## src/rtl/reg_write_arbiter.sv

```systemverilog
`default_nettype none
// ============================================================================
// Module   : reg_write_arbiter
// Purpose  : Round-robin arbiter sharing the single register-file write port
//            between NUM_REQ writeback requesters. The granted destination
//            address is decoded into registered one-hot write enables that
//            drive the register file's enabled flip-flop banks. Writes to the
//            hard-wired zero register are accepted and then discarded.
// Ports    : clk_i          - system clock, rising edge
//            reset_i        - synchronous active-high reset
//            req_valid_i    - per-requester write request
//            req_addr_i     - packed destination addresses (k*ADDR_W +: ADDR_W)
//            req_data_i     - packed write data (k*DATA_W +: DATA_W)
//            req_ready_o    - combinational one-hot grant/accept
//            wr_enable_o    - registered one-hot register write enables
//            wr_data_o      - registered write data
//            grant_id_o     - registered index of last accepted requester
//            conflict_cnt_o - saturating count of multi-request cycles
// Revision : 1.0 - initial release
// ============================================================================
module reg_write_arbiter #(
    parameter int NUM_REQ  = 2,
    parameter int NUM_REGS = 32,
    parameter int ADDR_W   = 5,
    parameter int DATA_W   = 64,
    parameter int ZERO_REG = 31
) (
    input  logic                      clk_i,
    input  logic                      reset_i,
    input  logic [NUM_REQ-1:0]        req_valid_i,
    input  logic [NUM_REQ*ADDR_W-1:0] req_addr_i,
    input  logic [NUM_REQ*DATA_W-1:0] req_data_i,
    output logic [NUM_REQ-1:0]        req_ready_o,
    output logic [NUM_REGS-1:0]       wr_enable_o,
    output logic [DATA_W-1:0]         wr_data_o,
    output logic [1:0]                grant_id_o,
    output logic [15:0]               conflict_cnt_o
);

    localparam int                PTR_W      = $clog2(NUM_REQ);
    localparam logic [NUM_REGS-1:0] c_onehot_lsb = {{(NUM_REGS-1){1'b0}}, 1'b1};
    localparam logic [ADDR_W-1:0] c_zero_reg = ADDR_W'(ZERO_REG);
    localparam logic [15:0]       c_cnt_max  = 16'hFFFF;

    // (base + off) mod NUM_REQ; base and off are both below NUM_REQ, so one
    // conditional subtract is enough even for non-power-of-two NUM_REQ.
    function automatic logic [PTR_W-1:0] wrap_idx(input int unsigned base,
                                                  input int unsigned off);
        int unsigned s;
        s = base + off;
        if (s >= NUM_REQ) begin
            s = s - NUM_REQ;
        end
        return s[PTR_W-1:0];
    endfunction

    logic [PTR_W-1:0]  r_rr_ptr;
    logic [NUM_REGS-1:0] r_wr_enable;
    logic [DATA_W-1:0] r_wr_data;
    logic [1:0]        r_grant_id;
    logic [15:0]       r_conflict_cnt;

    logic [NUM_REQ-1:0] w_ready;
    logic               w_accept;
    logic [PTR_W-1:0]   w_grant_idx;
    logic [ADDR_W-1:0]  w_sel_addr;
    logic [DATA_W-1:0]  w_sel_data;
    logic               w_conflict;

    logic [ADDR_W-1:0] w_addr [NUM_REQ];
    logic [DATA_W-1:0] w_data [NUM_REQ];

    generate
        for (genvar k = 0; k < NUM_REQ; k++) begin : g_unpack
            assign w_addr[k] = req_addr_i[k*ADDR_W +: ADDR_W];
            assign w_data[k] = req_data_i[k*DATA_W +: DATA_W];
        end
    endgenerate

    // Scan from the round-robin pointer; the first valid requester wins.
    // Reset suppresses all grants so nothing is accepted while in reset.
    always_comb begin
        w_ready     = '0;
        w_accept    = 1'b0;
        w_grant_idx = '0;
        for (int i = 0; i < NUM_REQ; i++) begin
            if (!w_accept && req_valid_i[wrap_idx(int'(r_rr_ptr), i)]) begin
                w_accept    = 1'b1;
                w_grant_idx = wrap_idx(int'(r_rr_ptr), i);
            end
        end
        if (reset_i) begin
            w_accept = 1'b0;
        end
        if (w_accept) begin
            w_ready[w_grant_idx] = 1'b1;
        end
    end

    assign w_sel_addr = w_addr[w_grant_idx];
    assign w_sel_data = w_data[w_grant_idx];
    assign w_conflict = ($countones(req_valid_i) >= 2);

    always_ff @(posedge clk_i) begin
        if (reset_i) begin
            r_rr_ptr       <= '0;
            r_wr_enable    <= '0;
            r_wr_data      <= '0;
            r_grant_id     <= '0;
            r_conflict_cnt <= '0;
        end else begin
            if (w_accept) begin
                r_rr_ptr   <= wrap_idx(int'(w_grant_idx), 1);
                r_wr_data  <= w_sel_data;
                r_grant_id <= 2'(w_grant_idx);
                // Zero-register writes complete the handshake but never
                // reach the register file.
                r_wr_enable <= (w_sel_addr != c_zero_reg) ?
                               (c_onehot_lsb << w_sel_addr) : '0;
            end else begin
                r_wr_enable <= '0;
            end

            if (w_conflict && (r_conflict_cnt != c_cnt_max)) begin
                r_conflict_cnt <= r_conflict_cnt + 16'd1;
            end
        end
    end

    assign req_ready_o    = w_ready;
    assign wr_enable_o    = r_wr_enable;
    assign wr_data_o      = r_wr_data;
    assign grant_id_o     = r_grant_id;
    assign conflict_cnt_o = r_conflict_cnt;

endmodule
`default_nettype wire

```

## config.mk

```make
export PLATFORM = asap7
export DESIGN_NAME = reg_write_arbiter
export DESIGN_NICKNAME = d
export VERILOG_FILES = /design/src/rtl/reg_write_arbiter.sv
export SDC_FILE = /design/constraint.sdc
export NUM_CORES = 1
export LEC_CHECK = 0
export ABC_AREA = 1
export BUFFER_PORTS_ARGS = -buffer_cell BUFx2_ASAP7_75t_R
export CORE_UTILIZATION = 54
export CORNER = BC
export CTS_CLUSTER_SIZE = 24
export DETAILED_ROUTE_END_ITERATION = 7
export PLACE_DENSITY = 0.87
export SLEW_MARGIN = 20
export SYNTH_ARGS = -nofsm -noshare
export SYNTH_HDL_FRONTEND = slang
export SYNTH_SLANG_ARGS = --single-unit
```

## constraint.sdc

```tcl
# times in ps, capacitances in fF
create_clock -name clk_i -period 330 [get_ports clk_i]
set_input_delay 16.5 -clock clk_i [delete_from_list [all_inputs] [get_ports clk_i]]
set_output_delay 16.5 -clock clk_i [all_outputs]
set_load 0.5 [all_outputs]
```

# Word-level counts from Yosys, hierarchy flattened
# Index checks and enable logic that the tools add are counted.
[op_classes] n_addsub=7 n_lt_le_gt_ge=9 n_eq_ne=2 shift=1 mux=21 bitwise=3 n_reduce_logical=5
[op_table] cell="two-way mux 64 bit" count=3
[op_table] cell="left shift 1 x 5 -> 32 bit (first input constant)" count=1
[op_table] cell="adder 16 x 1 -> 16 bit (second input constant)" count=1
[op_table] cell="!= test 16 bit (second input constant)" count=1
[op_table] cell="two-way mux 5 bit" count=3
[op_table] cell="two-way mux 1 bit" count=13
[op_table] cell=">= comparator 2 bit (second input constant)" count=4
[op_table] cell="< comparator 1 x 2 -> 1 bit (second input constant)" count=3
[op_table] cell="!= test 5 bit (second input constant)" count=1
[op_table] cell="adder 1 x 1 -> 2 bit (second input constant)" count=2
[op_table] cell="logical AND 1 bit" count=3
[op_table] cell="OR reduction 3 bit" count=1
[op_table] cell="subtractor 1 bit (second input constant)" count=3
[op_table] cell="adder 1 x 1 -> 2 bit" count=1
[op_table] cell=">= comparator 1 x 2 -> 1 bit (second input constant)" count=1
[op_table] cell="two-way mux 2 bit" count=1
[op_table] cell="inverter 1 bit" count=2
[op_table] cell="inverter 1 -> 2 bit" count=1
[op_table] cell="demux 1 bit (select 1 bit)" count=1
[op_table] cell=">= comparator 1 bit (second input constant)" count=1
[op_table] cell="logical NOT 1 bit" count=1
[word_totals] regBits=114 in_bits=142 out_inout_bits=116

# Longest topological paths before layout
# Gate-level depths: netlist of the first run.
[depth] depth_word=15 ltp_mapped=8 mapped_depth_nobuf=8

# Least setup slack after synthesis of the first run
# Ideal clock, no wire load.
[synth_path] path_kind="register to register" from="register r_conflict_cnt[0], in the netlist conflict_cnt_o[0]" to="register r_conflict_cnt[11], in the netlist conflict_cnt_o[11]" setup_ps=10.9 arrival_time_ps=189.4 required_time_ps=319.1 setup_slack_ps=129.8 path_stages_with_launch=9 path_buffers=1 path_cell_list="DFFHQNx1 > NOR2x2 > NAND2x2 > NOR2x1 > NAND2x2 > OAI21x1 > BUFx6f > OAI21x1 > NOR2x1"
[synth_via] elab_chain_len=2 word_cells_on_any_way=3 cone_classes="add/sub (1); eq/ne (1); reduce/logical (1)"
[synth_lines] element="start: declaration" line_no="61" source="logic [15:0] r_conflict_cnt;"
[synth_lines] element="start signal: assignment" line_no="125" source="r_conflict_cnt <= r_conflict_cnt + 16'd1;"
[synth_lines] element="branches (longest 2 deep; another with adder 16 x 1 -> 16 bit)"
# Several ways; the timed one is not identified.
# A chain may end at the register's enable or synchronous reset.

# Final worst setup path of the first run
[layout_path] from="register r_rr_ptr" to="output port req_ready_o[1]"
[layout_via] elab_chain_len=13 word_cells_on_any_way=24 cone_classes="add/sub (3); order compare (4); mux (14); reduce/logical (3)"
[layout_lines] element="start: declaration" line_no="57" source="logic [PTR_W-1:0] r_rr_ptr;"
[layout_lines] element="start signal: assignment" line_no="113" source="r_rr_ptr <= wrap_idx(int'(w_grant_idx), 1);"
[layout_lines] element=">= comparator 1 x 2 -> 1 bit or subtractor 1 bit (tied branches)" line_no="51, 52"
[layout_lines] element="two-way mux 1 bit" line_no="51" source="if (s >= NUM_REQ) begin"
[layout_lines] element="two-way mux 1 bit (not written as such) (2 in series)" line_no="87" source="if (!w_accept && req_valid_i[wrap_idx(int'(r_rr_ptr), i)]) begin"
[layout_lines] element="two-way mux 1 bit" line_no="87"
[layout_lines] element="logical NOT 1 bit" line_no="87"
[layout_lines] element="logical AND 1 bit" line_no="87"
[layout_lines] element="two-way mux 1 bit" line_no="87"
[layout_lines] element="< comparator 1 x 2 -> 1 bit (not written as such) or >= comparator 1 bit (tied branches)" line_no="96" source="w_ready[w_grant_idx] = 1'b1;"
[layout_lines] element="logical AND 1 bit (not written as such)" line_no="96"
[layout_lines] element="two-way mux 1 bit (not written as such)" line_no="96"
[layout_lines] element="demux 1 bit (select 1 bit)" line_no="96"
[layout_lines] element="two-way mux 2 bit *" line_no="95" source="if (w_accept) begin"
[layout_lines] element="end: declaration" line_no="33" source="output logic [NUM_REQ-1:0] req_ready_o,"
# Every way passes the cells marked *; elsewhere a longest branch is shown, timed or not. The select of a mux whose other input is x is not followed.

==> out/qor.yml, run 1 <==
layout_min_cycle_time_ps: 301
start_util_pct: 54.7
slew_viol_final: 0
tns_ps: 0
cts_setup_buffers: 0
n_fill_cell: 477
worst_setup_path_end_kind: "output port"
post-route-period-util_pct: 91.3
final_cell_area_sq_um: 128
p_leak_nw: 77.3
ys_top_cells_by_area: "DFFHQNx1, INVx1, OA21x2"
nets: 1311
power_density_nw_per_um2: 13100
yosys_warnings: 1
slowest_delay_ps: 46
report.power.total_mw: 1.68
cts_tree: "done"
synthFlopType: "DFFHQNx1"
max_cap_viol_count: 0
grt_max_degree: 41
core-area_sq_um: 148
hold_path.class: "input pin to register"
root_buffer: "BUFx4"
arrival_ps: 285
synth.distinct_cells: 27
setup_viol_count_final: 0
cts_inserted_buffers: 17
hold_viol_final: 0
synthesis.area_sq_um: 81.1
viasPerCell: 6.84
ir_worst_vdd_mv: 6.22
place.gp.congestion: 0.565
syn2layout_area_growth_pct: 57.5
synth-seq-area-share_pct: 41.0
crit_fanout: 40
port_buffers: 256
grt_usage_pct: 14.9
slew_headroom_pct: 55.5
antenna_cells: 0
crit_slowest_cell: "BUFx3"
drive_gt1_share_pct: 56.0
hold_ws_ps: 3.42
final_util_pct: 86.2
max_slew.worst_pin.slew_ps: 142
crit_chain: "NAND2x2, NAND2x2, BUFx3, NOR2x1, BUFx3, BUFx2"
synthCells: 634
drt_iter0_markers: 211
worst-path-buf-inv: 3
die_h_um: 14.3
clk_pin_slew_ps: 11
placed_cell_area_sq_um: 100
ys_ff_latch: 114
dpl.cell_count: 949
wire_per_inst_um: 2.36
num_vias: 8692
async_flop_share_pct: 0
avgSynthCellArea_sq_um: 0.128
synth_top_area_share_pct: 41.0
drcViolationCount: 0
required_ps: 314
h-tree-depth: 4
fin_ws_ps: 28.6
fin_worst_skew_ps: 3.80
ant_nets: 0
crit_path_start_kind: "register"
std_cell_rows: 45
grt_pass1_vias: 7577
status: "complete, no violations"
clock_latency_ps: 62
max_freq_mhz: 3320
grt_pass1_wl_um: 3870
overflow: 0
post-place-ws_ps: 71.6
path_delay_family: "buffers and inverters"
fin_cells: 1271
dr.pass1.iters: 6
setup.worst_path.class: "register to output port"
rsz0062_at_grt: "no"
ios: 258
dpl.hpwl_um: 1440
clk_path_buf_depth: 2
die_w_um: 14.3
synth_area_leader_cell: "DFFHQNx1"
routed_wl_um: 3000
die_area_sq_um: 203
cts_sinks: 114
==> registers in the layout, indices dropped and copies added, names as in the netlist <==
signal and count:
grant_id_o 1, r_rr_ptr 1, wr_data_o 64, wr_enable_o 32, conflict_cnt_o 16
==> Yosys cell counts (6+ instances only) <==
cell type	n
NAND3x1	15
AO22x1	21
NOR2x1	37
AND3x1	42
OA21x2	48
OAI21x1	15
AO32x1	7
AND2x2	6
AO221x1	9
INVx1	124
DFFHQNx1	114
NAND2x2	6
AO21x1	12
XOR2x2	6
AOI22x1	18
BUFx2	34
AOI21x1	33
NAND2x1	50
NOR3x1	20
==> area by class of cell <==
cell class | count | area, sq um | share of cell area [%]
tie cells | 2 | 0.0875 | 0.0685
flip-flops and latches | 114 | 33.2 | 26.0
clock buffers | 29 | 6.31 | 4.94
clock inverters | 2 | 0.146 | 0.114
repair buffers | 556 | 40.7 | 31.8
inverters | 128 | 5.67 | 4.44
multi-input cells | 350 | 39.0 | 30.6
well taps | 90 | 2.62 | 2.05
==> power by group <==
| group | total [mW] | internal, mW | switching (mW) |
|---|---|---|---|
| sequential | 0.567 | 0.556 | 0.0107 |
| combinational | 0.334 | 0.171 | 0.162 |
| clock | 0.778 | 0.540 | 0.238 |
| total | 1.68 | 1.27 | 0.411 |
==> placed cells by master, fill, tap and decap left out, types with 5 or more instances in the layout <==
| cell | count |
|---|---|
| AND2x2 | 5 |
| AND3x1 | 42 |
| AO21x1 | 12 |
| AO221x1 | 9 |
| AO22x1 | 21 |
| AO32x1 | 7 |
| AOI21x1 | 33 |
| AOI22x1 | 18 |
| BUFx10 | 16 |
| BUFx12 | 5 |
| BUFx2 | 547 |
| BUFx3 | 9 |
| DFFHQNx1 | 114 |
| INVx1 | 124 |
| NAND2x1 | 50 |
| NAND2x2 | 6 |
| NAND3x1 | 15 |
| NOR2x1 | 37 |
| NOR3x1 | 20 |
| OA21x2 | 48 |
| OAI21x1 | 15 |
| XOR2x2 | 6 |
==> metal layers <==
layer  GRT usage (%)  routed length, um  share of wire (%)
M2              27.4                830                 28
M3              31.1               1460                 49
M4              7.63                451                 15
M5              6.82                258                8.6
M6                 0                  0                  0
M7                 0                  1              0.033
==> final timing paths <==
kind	slack, ps	startpoint	depth (start not counted)	endpoint
setup / recovery	29	r_rr_ptr	6	req_ready_o[1]
hold / removal	3	req_addr_i[4]	5	wr_enable_o[29]
hold reg to reg	37	conflict_cnt_o[15]	1	conflict_cnt_o[15]
setup reg to reg	55	r_rr_ptr	8	wr_data_o[37]
==> worst min-delay path: cells and delay by family <==
family | cells | cell delay (ps)
compound gates | 2 | 29
simple gates | 2 | 21
buf+inv | 1 | 10
==> cell families (layout without fill, tap and decap cells) <==
family	count (synthesis)	count (layout)	synth area share (%)
DFF	114	114	41.0
buffers and inverters	169	715	10.9
AOI/OAI and AO/OA	163	163	23.5
xor gates and xnor gates	6	6	1.19
and+or+nand+nor	181	181	23.4
other	1	2	0.0539
==> repair_timing <==
item,CTS,global route
endpoints found under the hold margin,71,63
gates resized for setup,0,1
setup endpoints to repair,0,1
hold buffers,197,94
Power figures use the tool's default switching activity.
==> run 2: changes to the inputs <==
--- a/config.mk
+++ b/config.mk
@@ -7,11 +7,11 @@
 export LEC_CHECK = 0
 export ABC_AREA = 1
 export BUFFER_PORTS_ARGS = -buffer_cell BUFx2_ASAP7_75t_R
-export CORE_UTILIZATION = 54
+export CORE_UTILIZATION = 50
 export CORNER = BC
 export CTS_CLUSTER_SIZE = 24
 export DETAILED_ROUTE_END_ITERATION = 7
-export PLACE_DENSITY = 0.87
+export PLACE_DENSITY = 0.82
 export SLEW_MARGIN = 20
 export SYNTH_ARGS = -nofsm -noshare
 export SYNTH_HDL_FRONTEND = slang
==> constraint.sdc (replaced) <==
# times in ps, capacitances in fF
create_clock -name clk_i -period 340 [get_ports clk_i]
set_input_delay 17 -clock clk_i [delete_from_list [all_inputs] [get_ports clk_i]]
set_output_delay 17 -clock clk_i [all_outputs]
set_load 0.5 [all_outputs]
==> out/qor.yml, run 2 (synthesized netlist as in run 1, its figures left out) <==
status: "complete, no violations"
clk_path_buf_depth: 2
grt_max_degree: 44
crit_fanout: 29
hold_path.class: "input pin to register"
comb_power_share_pct: 19.0
fin_ws_ps: 35.0
p_int_mw: 1.23
ir_worst_vdd_mv: 5.45
final_cell_mix: "BUFx2, INVx1, DFFHQNx1, NAND2x1, OA21x2"
min_path_cells: 5
num_vias: 7899
h-tree-depth: 4
place.gp.congestion: 0.559
ios: 258
p_switching_mw: 0.412
routed_wl_um: 2520
port_buffers: 256
drive_gt1_share_pct: 55.6
dr.pass1.iters: 5
hold_ws_ps: 0.681
clk_pin_slew_ps: 11
max_slew.worst_pin.slew_ps: 142
hold_viol_final: 0
cts_tree: "done"
drt_iter0_markers: 194
p_leak_nw: 77.2
post-place-ws_ps: 75.3
cts_inserted_buffers: 17
clock_latency_ps: 61
ff2ff_path_depth: 8
viasPerCell: 6.25
dpl.hpwl_um: 1450
arrival_ps: 288
slew_headroom_pct: 55.7
wl_m4_um: 324
ant_nets: 0
crit_path_start_kind: "register"
report.power.total_mw: 1.64
worst_setup_path_end_kind: "output port"
start_util_pct: 51.5
grt_pass1_vias: 7481
rsz0062_at_grt: "no"
cts_sinks: 114
power_density_nw_per_um2: 12900
seq_power_share_pct: 33.3
grt_pass1_wl_um: 3470
wl_m2_um: 731
post-route-period-util_pct: 89.7
overflow: 0
core-area_sq_um: 158
mostFrequentLayoutCell: "BUFx2"
std_cell_rows: 46
wl_m3_um: 1280
antenna_cells: 0
nets: 1301
grt_usage_pct: 12.6
tns_ps: 0
swShare_pct: 25.0
die_w_um: 14.7
max_cap_viol_count: 0
clkPwrFrac_pct: 47.7
final_util_pct: 81.0
fin_worst_skew_ps: 3.62
wire_per_inst_um: 1.99
die_h_um: 14.7
setup_viol_count_final: 0
setup.worst_path.class: "register to output port"
slew_viol_final: 0
max_freq_mhz: 3280
die_area_sq_um: 217
required_ps: 323
drcViolationCount: 0
largest_reg_flops: 64
layout_min_cycle_time_ps: 305
root_buffer: "BUFx4"
syn2layout_area_growth_pct: 57.3
cts_resized: 0
-- run 2: cell count changes in the layout (fill, tap and decap cells not counted), moves of 2 or more --
| cell | change |
|---|---|
| INVx6 | +2 |
| BUFx4f | -4 |
| INVx3 | -2 |
| BUFx2 | -8 |
| INVx5 | +4 |
| BUFx3 | -2 |
-- run 2: metrics by stage --
stage	instances	instance area (sq um)
2_1_floorplan	635	81.2
3_3_place_gp	949	99.9
3_5_place_dp	949	99.9
4_1_cts	1178	121
5_1_grt	1264	128
6_report	1264	128
-- run 2: worst paths after layout --
check                                   startpoint                 end  slack (ps)
worst max register to register            r_rr_ptr       wr_data_o[60]          69
worst min-delay path                req_data_i[24]       wr_data_o[24]         0.7
worst max-delay path                      r_rr_ptr      req_ready_o[1]          35
worst min register to register  conflict_cnt_o[15]  conflict_cnt_o[15]          37
-- run 2: metal layers --
layer	GRT usage (%)	part of all wire, %	vias to the layer above
M5	6.04	7.1	2
M7	0	0.12	-
M3	26.4	51	624
M2	23.8	29	3978
M1	-	-	3103
M4	5.35	13	190
M6	0	0	2
-- run 2: cell type report --
cell class | instances | area (sq um)
Timing Repair Buffer | 546 | 39.9
Multi-Input combinational cell | 350 | 39.0
Sequential cell | 114 | 33.2
Fill cell | 648 | 30.0
Clock buffer | 25 | 6.05
Inverter | 128 | 5.67
Tap cell | 92 | 2.68
Clock inverter | 7 | 0.962
Tie cell | 2 | 0.0875
-- run 2: repair_timing --
action,in CTS,in global routing
hold endpoints to repair,64,52
hold buffers,197,86
endpoints found under the setup margin,0,0
setup buffers,0,0
-- run 2: worst max-delay path, cell delays in order, from the launching register on --
cell	delay, ps
DFFHQNx1	44
NAND2x2	23
NAND2x2	34
NOR2x1	59
BUFx3	43
BUFx2	19
-- run 2: power by group through the flow --
stage	logic (mW)	clock network, mW	registers, mW
floorplan	0.150	0	0.562
global placement	0.223	0	0.562
detailed placement	0.224	0	0.562
CTS	0.282	0.785	0.548
global route	0.324	0.803	0.549
finish	0.313	0.784	0.548
==> run 3: changes to the inputs <==
--- a/config.mk
+++ b/config.mk
@@ -7,12 +7,13 @@
 export LEC_CHECK = 0
 export ABC_AREA = 1
 export BUFFER_PORTS_ARGS = -buffer_cell BUFx2_ASAP7_75t_R
-export CORE_UTILIZATION = 50
+export CORE_UTILIZATION = 51
 export CORNER = BC
+export CTS_BUF_LIST = BUFx4_ASAP7_75t_R BUFx8_ASAP7_75t_R
 export CTS_CLUSTER_SIZE = 24
 export DETAILED_ROUTE_END_ITERATION = 7
-export PLACE_DENSITY = 0.82
-export SLEW_MARGIN = 20
+export PLACE_DENSITY = 0.83
+export RECOVER_POWER = 25
 export SYNTH_ARGS = -nofsm -noshare
 export SYNTH_HDL_FRONTEND = slang
 export SYNTH_SLANG_ARGS = --single-unit
==> out/qor.yml, run 3 (synthesized netlist as in run 1, its figures left out) <==
cts_inserted_buffers: 17
dpl.cell_count: 950
final_cell_area_sq_um: 125
ir_worst_vdd_mv: 4.25
required_ps: 323
die_w_um: 14.6
drcViolationCount: 0
slew_headroom_pct: 54.6
overflow: 0
placed_cell_area_sq_um: 100
routed_wl_um: 2480
crit_fanout: 29
status: "complete, no violations"
std_cell_rows: 46
hold_viol_final: 0
setup.worst_path.class: "register to output port"
clk_path_buf_depth: 2
post-route-period-util_pct: 93.6
syn2layout_area_growth_pct: 54.0
worst_setup_path_end_kind: "output port"
ant_nets: 0
viasPerCell: 6.29
final_util_pct: 79.9
drive_gt1_share_pct: 55.6
mostFrequentLayoutCell: "BUFx2"
p_leak_nw: 74.3
num_vias: 7951
cts_sinks: 114
dpl.hpwl_um: 1450
cts_setup_buffers: 0
grt_pass1_vias: 7324
reg2reg_slack_ps: 53
cts_tree: "done"
max_cap_viol_count: 0
timing.rr.start: "r_rr_ptr"
grt_pass1_wl_um: 3470
dr.pass1.iters: 4
layout_min_cycle_time_ps: 318
tns_ps: 0
grt_usage_pct: 12.9
crit_path_start_kind: "register"
clock_latency_ps: 60
root_buffer: "BUFx4"
die_area_sq_um: 214
r2r_end: "wr_data_o[24]"
start_util_pct: 51.9
power_density_nw_per_um2: 10800
min_from: "reset_i"
wire_per_inst_um: 1.96
worstHoldEndpoint: "conflict_cnt_o[15]"
setup_viol_count_final: 0
core-area_sq_um: 156
largest_reg_flops: 64
clk_pin_slew_ps: 12
ios: 258
fin_worst_skew_ps: 6.89
die_h_um: 14.6
final_cell_mix: "BUFx2, INVx1, DFFHQNx1, NAND2x1, OA21x2"
place.gp.congestion: 0.568
nets: 1301
grt_max_degree: 34
arrival_ps: 301
fin_cells: 1264
min_path_cells: 5
max_slew.worst_pin.slew_ps: 145
h-tree-depth: 4
rsz0062_at_grt: "no"
antenna_cells: 0
port_buffers: 256
max_freq_mhz: 3140
slew_viol_final: 0
fin_ws_ps: 21.8
drt_iter0_markers: 96
post-place-ws_ps: 70.1
ff2ff_path_depth: 8
hold_path.class: "input pin to register"
[run 3: area by class of cell]
cell class / count / area [sq um]
fill: 667 / 31.4
multi-input combinational: 350 / 39.0
inverter: 128 / 5.67
tap: 92 / 2.68
clock inverter: 15 / 1.36
sequential: 114 / 33.2
tie: 2 / 0.0875
clock buffer: 17 / 2.90
timing repair buffer: 546 / 40.0
[run 3: what timing repair did]
action                                  in CTS  in global routing
endpoints found under the setup margin       0                  0
hold endpoints to repair                    65                 53
hold buffers                               197                 85
gates resized for setup                      0                  0
[run 3: critical path: stages (launching register included)]
cell      delay (ps)
DFFHQNx1          45
NAND2x2           23
NAND2x2           41
NOR2x1            69
BUFx3             41
BUFx2             19
[run 3: how the worst max path moves through the flow]
stage	startpoint	endpoint	cells past startpoint
3_5_place_dp	r_rr_ptr	wr_enable_o[30]	7
6_report	r_rr_ptr	req_ready_o[1]	5
3_3_place_gp	r_rr_ptr	wr_enable_o[25]	7
4_1_cts	r_rr_ptr	req_ready_o[1]	5
2_1_floorplan	conflict_cnt_o[0]	conflict_cnt_o[11]	8
5_1_grt	r_rr_ptr	req_ready_o[1]	5
[run 3: layer usage]
| metal | part of all wire (%) | vias to the layer above | global-route usage (%) | routed length [um] |
|---|---|---|---|---|
| M1 | - | 3103 | - | - |
| M2 | 30 | 4006 | 24.5 | 732 |
| M3 | 49 | 648 | 26.1 | 1220 |
| M4 | 13 | 194 | 5.46 | 325 |
| M5 | 7.8 | 0 | 6.96 | 194 |
| M6 | 0 | 0 | 0 | 0 |
| M7 | 0 | - | 0 | 0 |
[run 3: power by group]
| part | switching (mW) | leakage (nW) | internal (mW) |
|---|---|---|---|
| sequential | 0.00903 | 18.6 | 0.539 |
| clock | 0.245 | 3.54 | 0.249 |
| combinational | 0.147 | 52.2 | 0.165 |
[run 3: through the flow]
stage	hold slack, ps	total power, mW
3_3_place_gp	27.3	0.785
6_report	0.641	1.35
5_1_grt	0.587	1.38
3_5_place_dp	27.3	0.786
4_1_cts	-14.7	1.32
2_1_floorplan	19.3	0.712
